==> config.mk <==
export PLATFORM = ihp-sg13g2
export DESIGN_NAME = race_tick_scheduler
export DESIGN_NICKNAME = d
export VERILOG_FILES = /design/src/rtl/race_tick_scheduler.sv
export SDC_FILE = /design/constraint.sdc
export NUM_CORES = 1
export LEC_CHECK = 0
export BUFFER_PORTS_ARGS = -buffer_cell sg13g2_buf_2
export CORE_ASPECT_RATIO = 1.5
export CORE_MARGIN = 22
export CORE_UTILIZATION = 60
export DETAILED_ROUTE_END_ITERATION = 6
export MAX_ROUTING_LAYER = Metal4
export PLACE_DENSITY = 0.8
export SLEW_MARGIN = 0
export SYNTH_ARGS = -nofsm -noshare
export SYNTH_HDL_FRONTEND = slang
export SYNTH_SLANG_ARGS = --single-unit
==> constraint.sdc <==
create_clock -name clock_in -period 3.4 [get_ports clock_in]
set_clock_uncertainty 0.2 [all_clocks]
set_input_delay 0.34 -clock clock_in [delete_from_list [all_inputs] [get_ports clock_in]]
set_output_delay 0.34 -clock clock_in [all_outputs]
set_load 0.05 [all_outputs]
==> src/rtl/race_tick_scheduler.sv <==
// Race tick scheduler: game-speed clock-enable generator and race phase
// sequencer (idle, countdown, run, pause, crash recovery).
module race_tick_scheduler #(
    parameter int unsigned BASE_DIV    = 444444,
    parameter int unsigned STEP_DIV    = 44444,
    parameter int unsigned MAX_SPEED   = 7,
    parameter int unsigned CD_TICKS    = 112,
    parameter int unsigned CRASH_TICKS = 224
) (
    input  logic       clock_in,
    input  logic       reset_n,
    input  logic       start,
    input  logic       pause,
    input  logic       accel,
    input  logic       brake,
    input  logic       crash,
    output logic       tick_o,
    output logic [2:0] speed,
    output logic [1:0] countdown,
    output logic [2:0] state
);

    localparam int unsigned PH_MAX =
        (CD_TICKS > CRASH_TICKS) ? CD_TICKS : CRASH_TICKS;
    localparam int PW = (PH_MAX > 1) ? $clog2(PH_MAX) : 1;

    localparam logic [26:0]   BASE_P  = 27'(BASE_DIV);
    localparam logic [26:0]   STEP_P  = 27'(STEP_DIV);
    localparam logic [2:0]    SPD_MAX = 3'(MAX_SPEED);
    localparam logic [PW-1:0] CD_LAST = PW'(CD_TICKS - 1);
    localparam logic [PW-1:0] CR_LAST = PW'(CRASH_TICKS - 1);

    typedef enum logic [2:0] {
        S_IDLE  = 3'd0,
        S_CD    = 3'd1,
        S_RUN   = 3'd2,
        S_PAUSE = 3'd3,
        S_CRASH = 3'd4
    } state_t;

    state_t        state_q, state_d;
    logic [26:0]   cnt_q, cnt_d;
    logic [26:0]   per_q, per_d;
    logic [26:0]   cnt_inc, run_per;
    logic [PW-1:0] phase_q, phase_d;
    logic [2:0]    speed_q, speed_d;
    logic [1:0]    cd_q, cd_d;
    logic          tick_q, tick_d;
    logic          wrap, cd_done, cr_done;

    assign wrap    = (cnt_q == per_q - 27'd1);
    assign cnt_inc = wrap ? '0 : cnt_q + 27'd1;
    assign run_per = BASE_P - 27'(speed_q) * STEP_P;
    assign cd_done = wrap && (phase_q == CD_LAST) && (cd_q == 2'd1);
    assign cr_done = wrap && (phase_q == CR_LAST);

    always_ff @(posedge clock_in or negedge reset_n) begin
        if (!reset_n) state_q <= S_IDLE;
        else          state_q <= state_d;
    end

    always_comb begin
        state_d = state_q;
        unique case (state_q)
            S_IDLE:  if (start)   state_d = S_CD;
            S_CD:    if (cd_done) state_d = S_RUN;
            S_RUN: begin
                if (crash)      state_d = S_CRASH;
                else if (pause) state_d = S_PAUSE;
            end
            S_PAUSE: if (pause)   state_d = S_RUN;
            S_CRASH: if (cr_done) state_d = S_RUN;
            default:              state_d = S_IDLE;
        endcase
    end

    // The counter only advances in cycles that stay in a counting state,
    // so a pause freezes it exactly where the pulse arrived.
    always_comb begin
        cnt_d   = cnt_q;
        per_d   = per_q;
        phase_d = phase_q;
        speed_d = speed_q;
        cd_d    = cd_q;
        tick_d  = 1'b0;
        unique case (state_q)
            S_IDLE: begin
                if (start) begin
                    cnt_d   = '0;
                    phase_d = '0;
                    cd_d    = 2'd3;
                    per_d   = BASE_P;
                end
            end
            S_CD: begin
                cnt_d = cnt_inc;
                if (wrap) begin
                    if (phase_q == CD_LAST) begin
                        phase_d = '0;
                        cd_d    = cd_q - 2'd1;
                        if (cd_q == 2'd1) per_d = run_per;
                    end else begin
                        phase_d = phase_q + 1'b1;
                    end
                end
            end
            S_RUN: begin
                if (crash) begin
                    speed_d = '0;
                    cnt_d   = '0;
                    phase_d = '0;
                    per_d   = BASE_P;
                end else if (!pause) begin
                    cnt_d = cnt_inc;
                    if (wrap) begin
                        per_d  = run_per;
                        tick_d = 1'b1;
                    end
                    unique case (1'b1)
                        accel && !brake && speed_q != SPD_MAX:
                            speed_d = speed_q + 3'd1;
                        brake && !accel && speed_q != 3'd0:
                            speed_d = speed_q - 3'd1;
                        default: ;
                    endcase
                end
            end
            S_PAUSE: ;
            S_CRASH: begin
                cnt_d = cnt_inc;
                if (wrap) begin
                    if (phase_q == CR_LAST) begin
                        phase_d = '0;
                        speed_d = '0;
                        per_d   = BASE_P;
                    end else begin
                        phase_d = phase_q + 1'b1;
                    end
                end
            end
            default: ;
        endcase
    end

    always_ff @(posedge clock_in or negedge reset_n) begin
        if (!reset_n) begin
            cnt_q   <= '0;
            per_q   <= '0;
            phase_q <= '0;
            speed_q <= '0;
            cd_q    <= '0;
            tick_q  <= 1'b0;
        end else begin
            cnt_q   <= cnt_d;
            per_q   <= per_d;
            phase_q <= phase_d;
            speed_q <= speed_d;
            cd_q    <= cd_d;
            tick_q  <= tick_d;
        end
    end

    assign tick_o    = tick_q;
    assign speed     = speed_q;
    assign countdown = cd_q;
    assign state     = state_q;

endmodule
==> results of run 1 <==
## how the worst max path moves through the flow
stage	end	slack (ps)	depth (start not counted)
floorplan	cnt_q[26]	1360	12
global placement	per_q[6]	970	9
detailed placement	per_q[6]	810	9
CTS	per_q[6]	810	9
global route	per_q[6]	580	9
finish	per_q[6]	790	9
## metrics by stage
stage	power (W)	setup WS, ps	utilization
after floorplan	0.000937	1360	-
after global placement	0.000953	969	0.617
after detailed placement	0.000954	810	0.617
after CTS	0.00152	807	0.652
after global routing	0.00155	583	0.652
final	0.00151	792	0.652
## routing by layer
layer | up-vias | track usage | part of all wire
Metal3 | 164 | 0.0913 | 0.33
Metal2 | 1632 | 0.233 | 0.59
Metal1 | 1872 | - | -
Metal4 | 0 | 0.00454 | 0.076
Metal5 | - | - | 0
## flip-flops by register name, indices dropped and copies added, names as in the netlist
name       cells
phase_q        8
tick_o         1
cnt_q         27
state          3
per_q         16
speed          3
countdown      2
## synth_stat cells (all sizes together)
| cell | number |
|---|---|
| nor2 | 64 |
| dfrbpq | 60 |
| o21ai | 45 |
| nand2 | 42 |
| buf | 36 |
| inv | 25 |
| nand2b | 23 |
| nor4 | 23 |
| nand3 | 22 |
| xnor2 | 21 |
| a21oi | 20 |
| nor2b | 19 |
| xor2 | 19 |
| a22oi | 15 |
| nand4 | 15 |
| nor3 | 14 |
| mux2 | 10 |
| and2 | 8 |
| a21o | 7 |
| and3 | 7 |
| or2 | 4 |
| or4 | 4 |
| a221oi | 3 |
| and4 | 3 |
| nand3b | 3 |
| or3 | 1 |
## worst register-to-register path, stage by stage (launching register included)
cell	delay [ps]
dfrbpq_1	220
nor4_2	360
nand3_1	360
nor4_1	260
nor4_2	90
nor3_2	180
a21oi_2	90
o21ai_1	180
nand3_1	340
o21ai_1	180
## area by class of cell
type	instances	area share
clock inverter	4	0.00278
multi-input combinational	392	0.510
clock buffer	17	0.0500
timing repair buffer	43	0.0445
inverter	25	0.0174
sequential	60	0.375
## power by group through the flow
stage	clock network [W]	logic [W]	registers (W)
floorplan	0	0.00000968	0.000928
global placement	0	0.0000268	0.000926
detailed placement	0	0.0000274	0.000926
CTS	0.000569	0.0000283	0.000918
global route	0.000599	0.0000308	0.000917
finish	0.000561	0.0000281	0.000918
## cells by family after synthesis
group,Yosys count,share of synthesized area
flip-flops,60,0.396
multiplexers,10,0.0249
buffers and inverters,61,0.0665
XOR/XNOR,40,0.0782
AO/OA/AOI/OAI,90,0.121
AND/OR/NAND/NOR,252,0.313
==> flow_summary.toml, run 1 <==
[outcome]
status = "finished, violations left"
violations = "max-fanout violations"

[routing]
vias_per_cell = 6.78
drc = 0
via_count = 3668
route.antenna.remaining_nets = 0
wl_metal2_um = 7860
drt_wl_total_um = 13300
dr_wl_metal3_um = 4420
first_pass_iters = 5
drt_iter0_markers = 230
wl_metal4_um = 1010
wl_per_cell_um = 24.6

[global_route]
grt_start_max_net_pins = 17
grtUsageTotal = 0.108
antenna_found_initial = 0
first_global_vias = 3342
grt_pass1_wl_um = 21300
grt-ovfl-total = 0

[critical_path]
startpoint_type = "flop"
reg2regPathDepth = 9
reg2reg_slack_ps = 790
cp_slowest_cell = "nor4_2"
critPathKind = "reg -> reg"
arrival_ps = 2590
crit_chain = "nor4_2 > nand3_1 > nor4_1 > nor4_2 > nor3_2 > a21oi_2 > o21ai_1 > nand3_1 > o21ai_1"
crit_family = "simple AND/OR/NAND/NOR gates"
r2r-end = "per_q[6]"
crit_fanout = 8
rr_startpoint = "per_q[3]"
startpoint = "per_q[3]"
crit_buf_inv = 0
worstPathRequired_ps = 3380
critPathCaptureType = "flop"
cpPeakStageDelay_ps = 360

[cts]
cts.htree.levels = 4
clk_pin_slew_worst_paths_ps = 30
cts-buffers-inserted = 17
cts_buffer_depth = 2
cts_hold_buf = 1
cts_tree = "built"
cts_root_buffer = "buf_4"
clock_latency_ps = 330
cts_sinks = 60
cts-resized-gates = 0
postCtsSetupBuffers = 0

[worst_hold_path]
hp-class = "in -> async"

[pwr]
power_switching_w = 0.000223
clockPowerShare = 0.372
comb_power_share = 0.019
p_leak_nw = 298
ir_worst_vdd_uv = 2240
power_density_nw_per_um2 = 192
switching_share = 0.148
p_int_w = 0.00128
p_seq_frac = 0.609

[final_layout]
drive_above_1_share = 0.0906
fillCellCount = 616
nNetsFinal = 546
layoutNonFillerInstCount = 541
final_cell_mix = "62 x nor2_1, 60 x dfrbpq_1, 45 x o21ai_1"
antennaDiodeCount = 0
syn2layout_area_growth_pct = 5.45
final_common_cell = "nor2_1"
seq_area_um2 = 2940
postLayoutCellArea_um2 = 7830
multi_input_area_um2 = 3990

[die]
std_cell_rows = 35
tap_cells = 0
io_pins = 16
die_y_um = 180
die_width_um = 135
core_um2 = 12000
die_area_um2 = 24300
initial_core_util = 0.619

[timing]
period_needed_ps = 2610
finalSetupViolCount = 0
max_freq_ghz = 0.384
maxSlewHeadroom = 0.847
slew_viol_final = 0
post-route-period-util = 0.767
setup_tns_ps = 0
worst_pin_slew_ps = 384
whs_ps = 33.1
rsz0062_at_grt = "no"
hold_violations = 0
drv_fanout = 1

[logic_synthesis]
syn_avg_cell_area_um2 = 14.5
ys_seq_area_frac = 0.396
syn_nets = 520
synth_cells = 513
ys_warn_count = 1
synth_seq_cells = 60
synth_top_area_frac = 0.396
syn_area_um2 = 7430
synth_cell_types = 36
synth_top_cell_by_area = "dfrbpq_1"
synthTopCellsByArea = "dfrbpq_1 40%, nor2_1 6.1%, o21ai_1 5.5%"

[job]
maxCapViolations = 0

[place]
globalplace.congestion = 0.596
hpwl_um = 10500
io_buffers = 15
placed_cell_area_um2 = 7400
dp_cells = 519
No activity file was read; power rests on OpenSTA's default activity.
==> inputs of run 2 (changes only) <==
ABC_AREA = 1   (was default)
CORE_UTILIZATION = 56   (was 60)
PLACE_DENSITY = 0.79   (was 0.8)
clock period = 2.32 ns   (was 3.4 ns; I/O delays follow)
==> run 2 against run 1 <==
The flow finishes with violations (max-fanout violations, negative setup slack). Worst hold slack better by 13 ps. First-iteration DRC count is 1.7% lower. Clock power is 59% higher. Sequential share of layout area is 3.7 points lower. Cell count is 26% higher. Synthesized cell count stayed put. Die area is 1.3% lower. Non-clock buffer count is 107 higher. Area after synthesis is 8.3% lower. Clock-buffer cell count is 11 higher. Critical endpoint is now per_q[17]. Largest power group unchanged.
==> flow_summary.toml, run 2 <==
[outcome]
status = "finished, violations left"
violations = "max-fanout violations, negative setup slack"

[die]
die_width_um = 134
initial_core_util = 0.573
io_pins = 16
core_um2 = 11900
die_area_um2 = 24000
die_y_um = 179
tap_cells = 0
std_cell_rows = 35

[cts]
cts-buffers-inserted = 17
clock_latency_ps = 330
cts_root_buffer = "buf_4"
clk_pin_slew_worst_paths_ps = 30
cts_buffer_depth = 2
cts_sinks = 60
cts.htree.levels = 4
cts_tree = "built"

[timing]
post-route-period-util = 1.08
slew_viol_final = 0
period_needed_ps = 2500
setup_tns_ps = -3360
maxSlewHeadroom = 0.854
setup_slack_ps = -184
drv_fanout = 1
hold_violations = 0
max_freq_ghz = 0.399
finalSetupViolCount = 33
rsz0062_at_grt = "yes"
worst_pin_slew_ps = 366

[worst_hold_path]
holdPathEnd = "speed[1]"
holdPathStages = 5
hp-class = "in -> reg"
min_from = "accel"

[logic_synthesis]
syn_nets = 520
syn_area_um2 = 6810
synth_cells = 513
synth_cell_types = 27
ys_seq_area_frac = 0.432
netlist_top_cells_count = "88 x nand2_1, 68 x nor2_1, 67 x inv_1"
synth.most_common_cell = "nand2_1"
syn_avg_cell_area_um2 = 13.3
synth_top_area_frac = 0.432
synthTopCellsByArea = "dfrbpq_1 43%, nand2_1 9.4%, nor2_1 7.2%"
yosys_most_used_dff = "dfrbpq_1"
synth_top_cell_by_area = "dfrbpq_1"
synth_seq_cells = 60
ys_warn_count = 1

[critical_path]
crit_family = "simple AND/OR/NAND/NOR gates"
reg2regPathDepth = 17
crit_buf_inv = 3
crit_fanout = 6
r2r-end = "per_q[17]"
cpPeakStageDelay_ps = 190
worstPathRequired_ps = 2330
crit_chain = "nor2_2 > nand4_1 > nor3_2 > nand4_1 > buf_2 > nor3_2 > nand4_1 > buf_2 > xnor2_1 > xnor2_1 > nand3_1 > nand2_2 > nand3_1 > nor2b_2 > buf_2 > nand3_1 > nand2_2"
reg2reg_slack_ps = -180
rr_startpoint = "per_q[3]"
arrival_ps = 2510
startpoint_type = "flop"
critPathKind = "reg -> reg"
cp_slowest_cell = "dfrbpq_2"
critPathCaptureType = "flop"

[routing]
drt_iter0_markers = 226
wl_metal2_um = 7600
via_count = 3983
vias_per_cell = 5.82
wl_metal4_um = 1240
route.antenna.remaining_nets = 0
drt_wl_total_um = 13500
drc = 0
first_pass_iters = 4
wl_per_cell_um = 19.8
dr_wl_metal3_um = 4680

[global_route]
grtUsageTotal = 0.105
grt_start_max_net_pins = 17
metal4_usage = 0.00280
grt_most_used_layer = "Metal2"
first_global_vias = 3461
grt_use_metal2 = 0.220
antenna_found_initial = 0
use_metal3 = 0.0950
grt-ovfl-total = 0
grt_pass1_wl_um = 20500

[place]
placed_cell_area_um2 = 7380
hpwl_um = 9070
globalplace.congestion = 0.616
io_buffers = 15

[final_layout]
nNetsFinal = 678
largestRegisters = "cnt_q: 27 flops, per_q: 16 flops, phase_q: 8 flops"
antennaDiodeCount = 0
final_cell_mix = "119 x buf_1, 66 x inv_1, 62 x nor2_1"
largest_reg_flops = 27
drive_above_1_share = 0.243
postLayoutCellArea_um2 = 8730
final_common_cell = "buf_1"
syn2layout_area_growth_pct = 28.2
top_register = "cnt_q"

[pwr]
power_density_nw_per_um2 = 267
ir_worst_vdd_uv = 2770
p_leak_nw = 259

[job]
maxCapViolations = 0
## run 2: cell types whose count changed in the layout (fill, tap and decap cells not counted), moves of 20 or more
cell	change
buf_1	+92
inv_1	+37
nand2_1	+21
nand2_2	+51
nand3_1	+20
o21ai_1	-26
## run 2: area by class of cell
type / count / area [µm²]
repair buffers: 150 / 1260
multi-input cells: 374 / 3640
clock buffers: 28 / 472
fillers: 525 / 3150
inverters: 68 / 385
flip-flops and latches: 60 / 2950
clock inverters: 4 / 21.8
## run 2: kinds of logic after synthesis
kind of cell	after synthesis	share of synthesized area
AND/OR/NAND/NOR	310	0.390
XOR/XNOR	24	0.0512
flip-flops	60	0.432
AO/OA/AOI/OAI	40	0.0554
buffers and inverters	79	0.0719
## run 2: timing repair
item                                    4_1_cts  5_1_grt
hold buffers                                  3        0
resized for setup                            23       58
endpoints found under the hold margin        10        0
setup buffers                                27       46
pin swaps                                    12       24
endpoints found under the setup margin       53       57
## run 2: tightest hold or removal path: stages
cell and delay (ps):
buf_2 60, nor3_1 70, xnor2_1 80, nand3_1 50, o21ai_1 40
## run 2: how the worst max path moves through the flow
stage,from,end,slack (ps),cells after the start
after global placement,per_q[3],per_q[11],-40,17
after detailed placement,per_q[3],per_q[11],-150,17
after floorplan,per_q[3],per_q[12],-190,17
after global routing,per_q[3],per_q[17],-430,17
after CTS,per_q[3],per_q[18],-130,20
final,per_q[3],per_q[17],-180,17
## run 2: metrics by stage
step | setup slack [ps] | hold WS (ps) | power [W] | instances | util
after global placement | -40.8 | 76.7 | 0.00145 | 582 | 0.621
after detailed placement | -146 | 84.0 | 0.00145 | 582 | 0.621
after CTS | -126 | 29.0 | 0.00234 | 644 | 0.690
final | -184 | 45.8 | 0.00233 | 684 | 0.735
after floorplan | -194 | 66.5 | 0.00142 | 513 | -
after global routing | -432 | 58.7 | 0.00239 | 684 | 0.735
## run 2: where the power goes
group | switching, W | internal, W | total, W
Combinational | 0.0000349 | 0.0000187 | 0.0000537
Clock | 0.000313 | 0.000577 | 0.000890
Sequential | 0.00000259 | 0.00138 | 0.00138
## run 2: metal layers
metal | up-vias | part of all wire
Metal3 | 210 | 0.35
Metal2 | 1756 | 0.56
Metal5 | - | 0
Metal4 | 0 | 0.092
Metal1 | 2017 | -
==> inputs of run 3 (changes only) <==
PLACE_DENSITY = 0.76   (was 0.79)
==> run 3 against run 2 <==
The flow still finishes with violations (max-fanout violations, negative setup slack). Cell count down 5.7%. Routed wire length is 9.9% lower. Critical path depth is 5 higher. Sequential share of layout area is 1.2 points higher. Worst hold slack got worse by 2.6 ps. Clock power up 1%. Largest power group unchanged. Sequential power about the same. Clock-buffer cell count unchanged.
==> flow_summary.toml, run 3 (synthesis gave the netlist of run 2 again) <==
[cts]
cts_buffer_depth = 2
cts_tree = "built"
cts_root_buffer = "buf_4"
clock_latency_ps = 330
clk_pin_slew_worst_paths_ps = 30
cts_sinks = 60
cts-buffers-inserted = 17
cts.htree.levels = 4

[global_route]
grt-ovfl-total = 0
first_global_vias = 3384
grtUsageTotal = 0.104
grt_pass1_wl_um = 20100
antenna_found_initial = 0
grt_start_max_net_pins = 17

[final_layout]
multi_input_area_um2 = 3530
top_register = "cnt_q"
largestRegisters = "cnt_q: 27 flops, per_q: 16 flops, phase_q: 8 flops"
seq_area_um2 = 2950
syn2layout_area_growth_pct = 23.6
final_cell_mix = "86 x buf_1, 71 x nand2_1, 66 x inv_1"
fillCellCount = 547
nNetsFinal = 639
antennaDiodeCount = 0
postLayoutCellArea_um2 = 8420
final_common_cell = "buf_1"
drive_above_1_share = 0.212
largest_reg_flops = 27

[routing]
wl_per_cell_um = 18.9
drt_wl_total_um = 12200
drt_iter0_markers = 229
first_pass_iters = 5
via_count = 3661
drc = 0
route.antenna.remaining_nets = 0
vias_per_cell = 5.68

[die]
io_pins = 16
die_area_um2 = 24000
tap_cells = 0
core_um2 = 11900
die_y_um = 179
die_width_um = 134
initial_core_util = 0.573
std_cell_rows = 35

[critical_path]
rr_startpoint = "per_q[3]"
critPathCaptureType = "flop"
critPathKind = "reg -> reg"
crit_fanout = 8
arrival_ps = 2500
startpoint = "per_q[3]"
startpoint_type = "flop"
reg2reg_slack_ps = -160
reg2regPathDepth = 22
worstPathRequired_ps = 2330
r2r-end = "per_q[18]"

[timing]
max_freq_ghz = 0.403
finalSetupViolCount = 36
period_needed_ps = 2480
slew_viol_final = 0
hold_violations = 0
setup_slack_ps = -164
worst_pin_slew_ps = 268
drv_fanout = 1
maxSlewHeadroom = 0.893
rsz0062_at_grt = "yes"
post-route-period-util = 1.07

[worst_hold_path]
hp-class = "in -> reg"
min_from = "accel"
holdPathStages = 5
holdPathEnd = "speed[1]"

[job]
maxCapViolations = 0

[outcome]
status = "finished, violations left"
violations = "max-fanout violations, negative setup slack"

[pwr]
p_leak_nw = 275
power_density_nw_per_um2 = 278
ir_worst_vdd_uv = 8590

[place]
placed_cell_area_um2 = 7520
preCtsSetupSlack_ps = -66.7
io_buffers = 15
globalplace.congestion = 0.602
hpwl_um = 9110
## run 3: cell type report
cell class | instances | share of cell area
clock buffer | 28 | 0.0560
clock inverter | 4 | 0.00259
inverter | 68 | 0.0470
multi-input combinational | 374 | 0.419
sequential | 60 | 0.351
timing repair buffer | 111 | 0.125
## run 3: through the flow
stage | hold slack (ps) | total power (W) | TNS, ps | instances | utilization
final | 43.3 | 0.00234 | -2880 | 645 | 0.709
after CTS | 28.5 | 0.00235 | -1120 | 633 | 0.687
after global placement | 77.8 | 0.00145 | 0 | 590 | 0.633
after floorplan | 66.5 | 0.00142 | -2590 | 513 | -
after global routing | 59.9 | 0.00241 | -13290 | 645 | 0.709
after detailed placement | 84.7 | 0.00145 | -999 | 590 | 0.633
## run 3: worst max-delay path, cell delays in order (launching register included)
cell	delay, ps
dfrbpq_2	190
nor2_2	60
nand4_1	160
nor3_2	110
nand4_1	110
buf_2	120
buf_1	80
buf_1	70
nand2_1	40
nand2_1	50
nand2_1	40
nand3_1	90
nor2b_2	70
nand3_1	90
nor3_2	100
nand3_1	130
nand2_2	60
nand3_1	120
nor2b_2	140
nand2_2	100
buf_4	130
nand2_2	40
nand2_2	40
## run 3: worst max path at each step
| stage | end | slack [ps] | depth (start not counted) |
|---|---|---|---|
| after global placement | per_q[5] | 10 | 18 |
| after global routing | per_q[5] | -370 | 22 |
| final | per_q[18] | -160 | 22 |
| after detailed placement | per_q[6] | -70 | 18 |
| after CTS | per_q[5] | -80 | 18 |
| after floorplan | per_q[12] | -190 | 17 |
## run 3: where the power goes
group / internal (W) / switching [W]
clock network: 0.000577 / 0.000324
logic: 0.0000180 / 0.0000345
registers: 0.00138 / 0.00000253
total: 0.00198 / 0.000361
## run 3: what timing repair did
action	CTS	global route
endpoints found under the setup margin	33	58
hold endpoints to repair	7	0
pin swaps	6	21
gates resized for setup	9	40
setup buffers	8	15
hold buffers	3	0
## run 3: metal layers
layer   up-vias  part of all wire  wire (µm)  track usage
Metal4        0             0.080        977      0.00260
Metal1     1936                 -          -            -
Metal5        -                 0          0            -
Metal3      167              0.35       4290       0.0940
Metal2     1558              0.57       6920        0.217
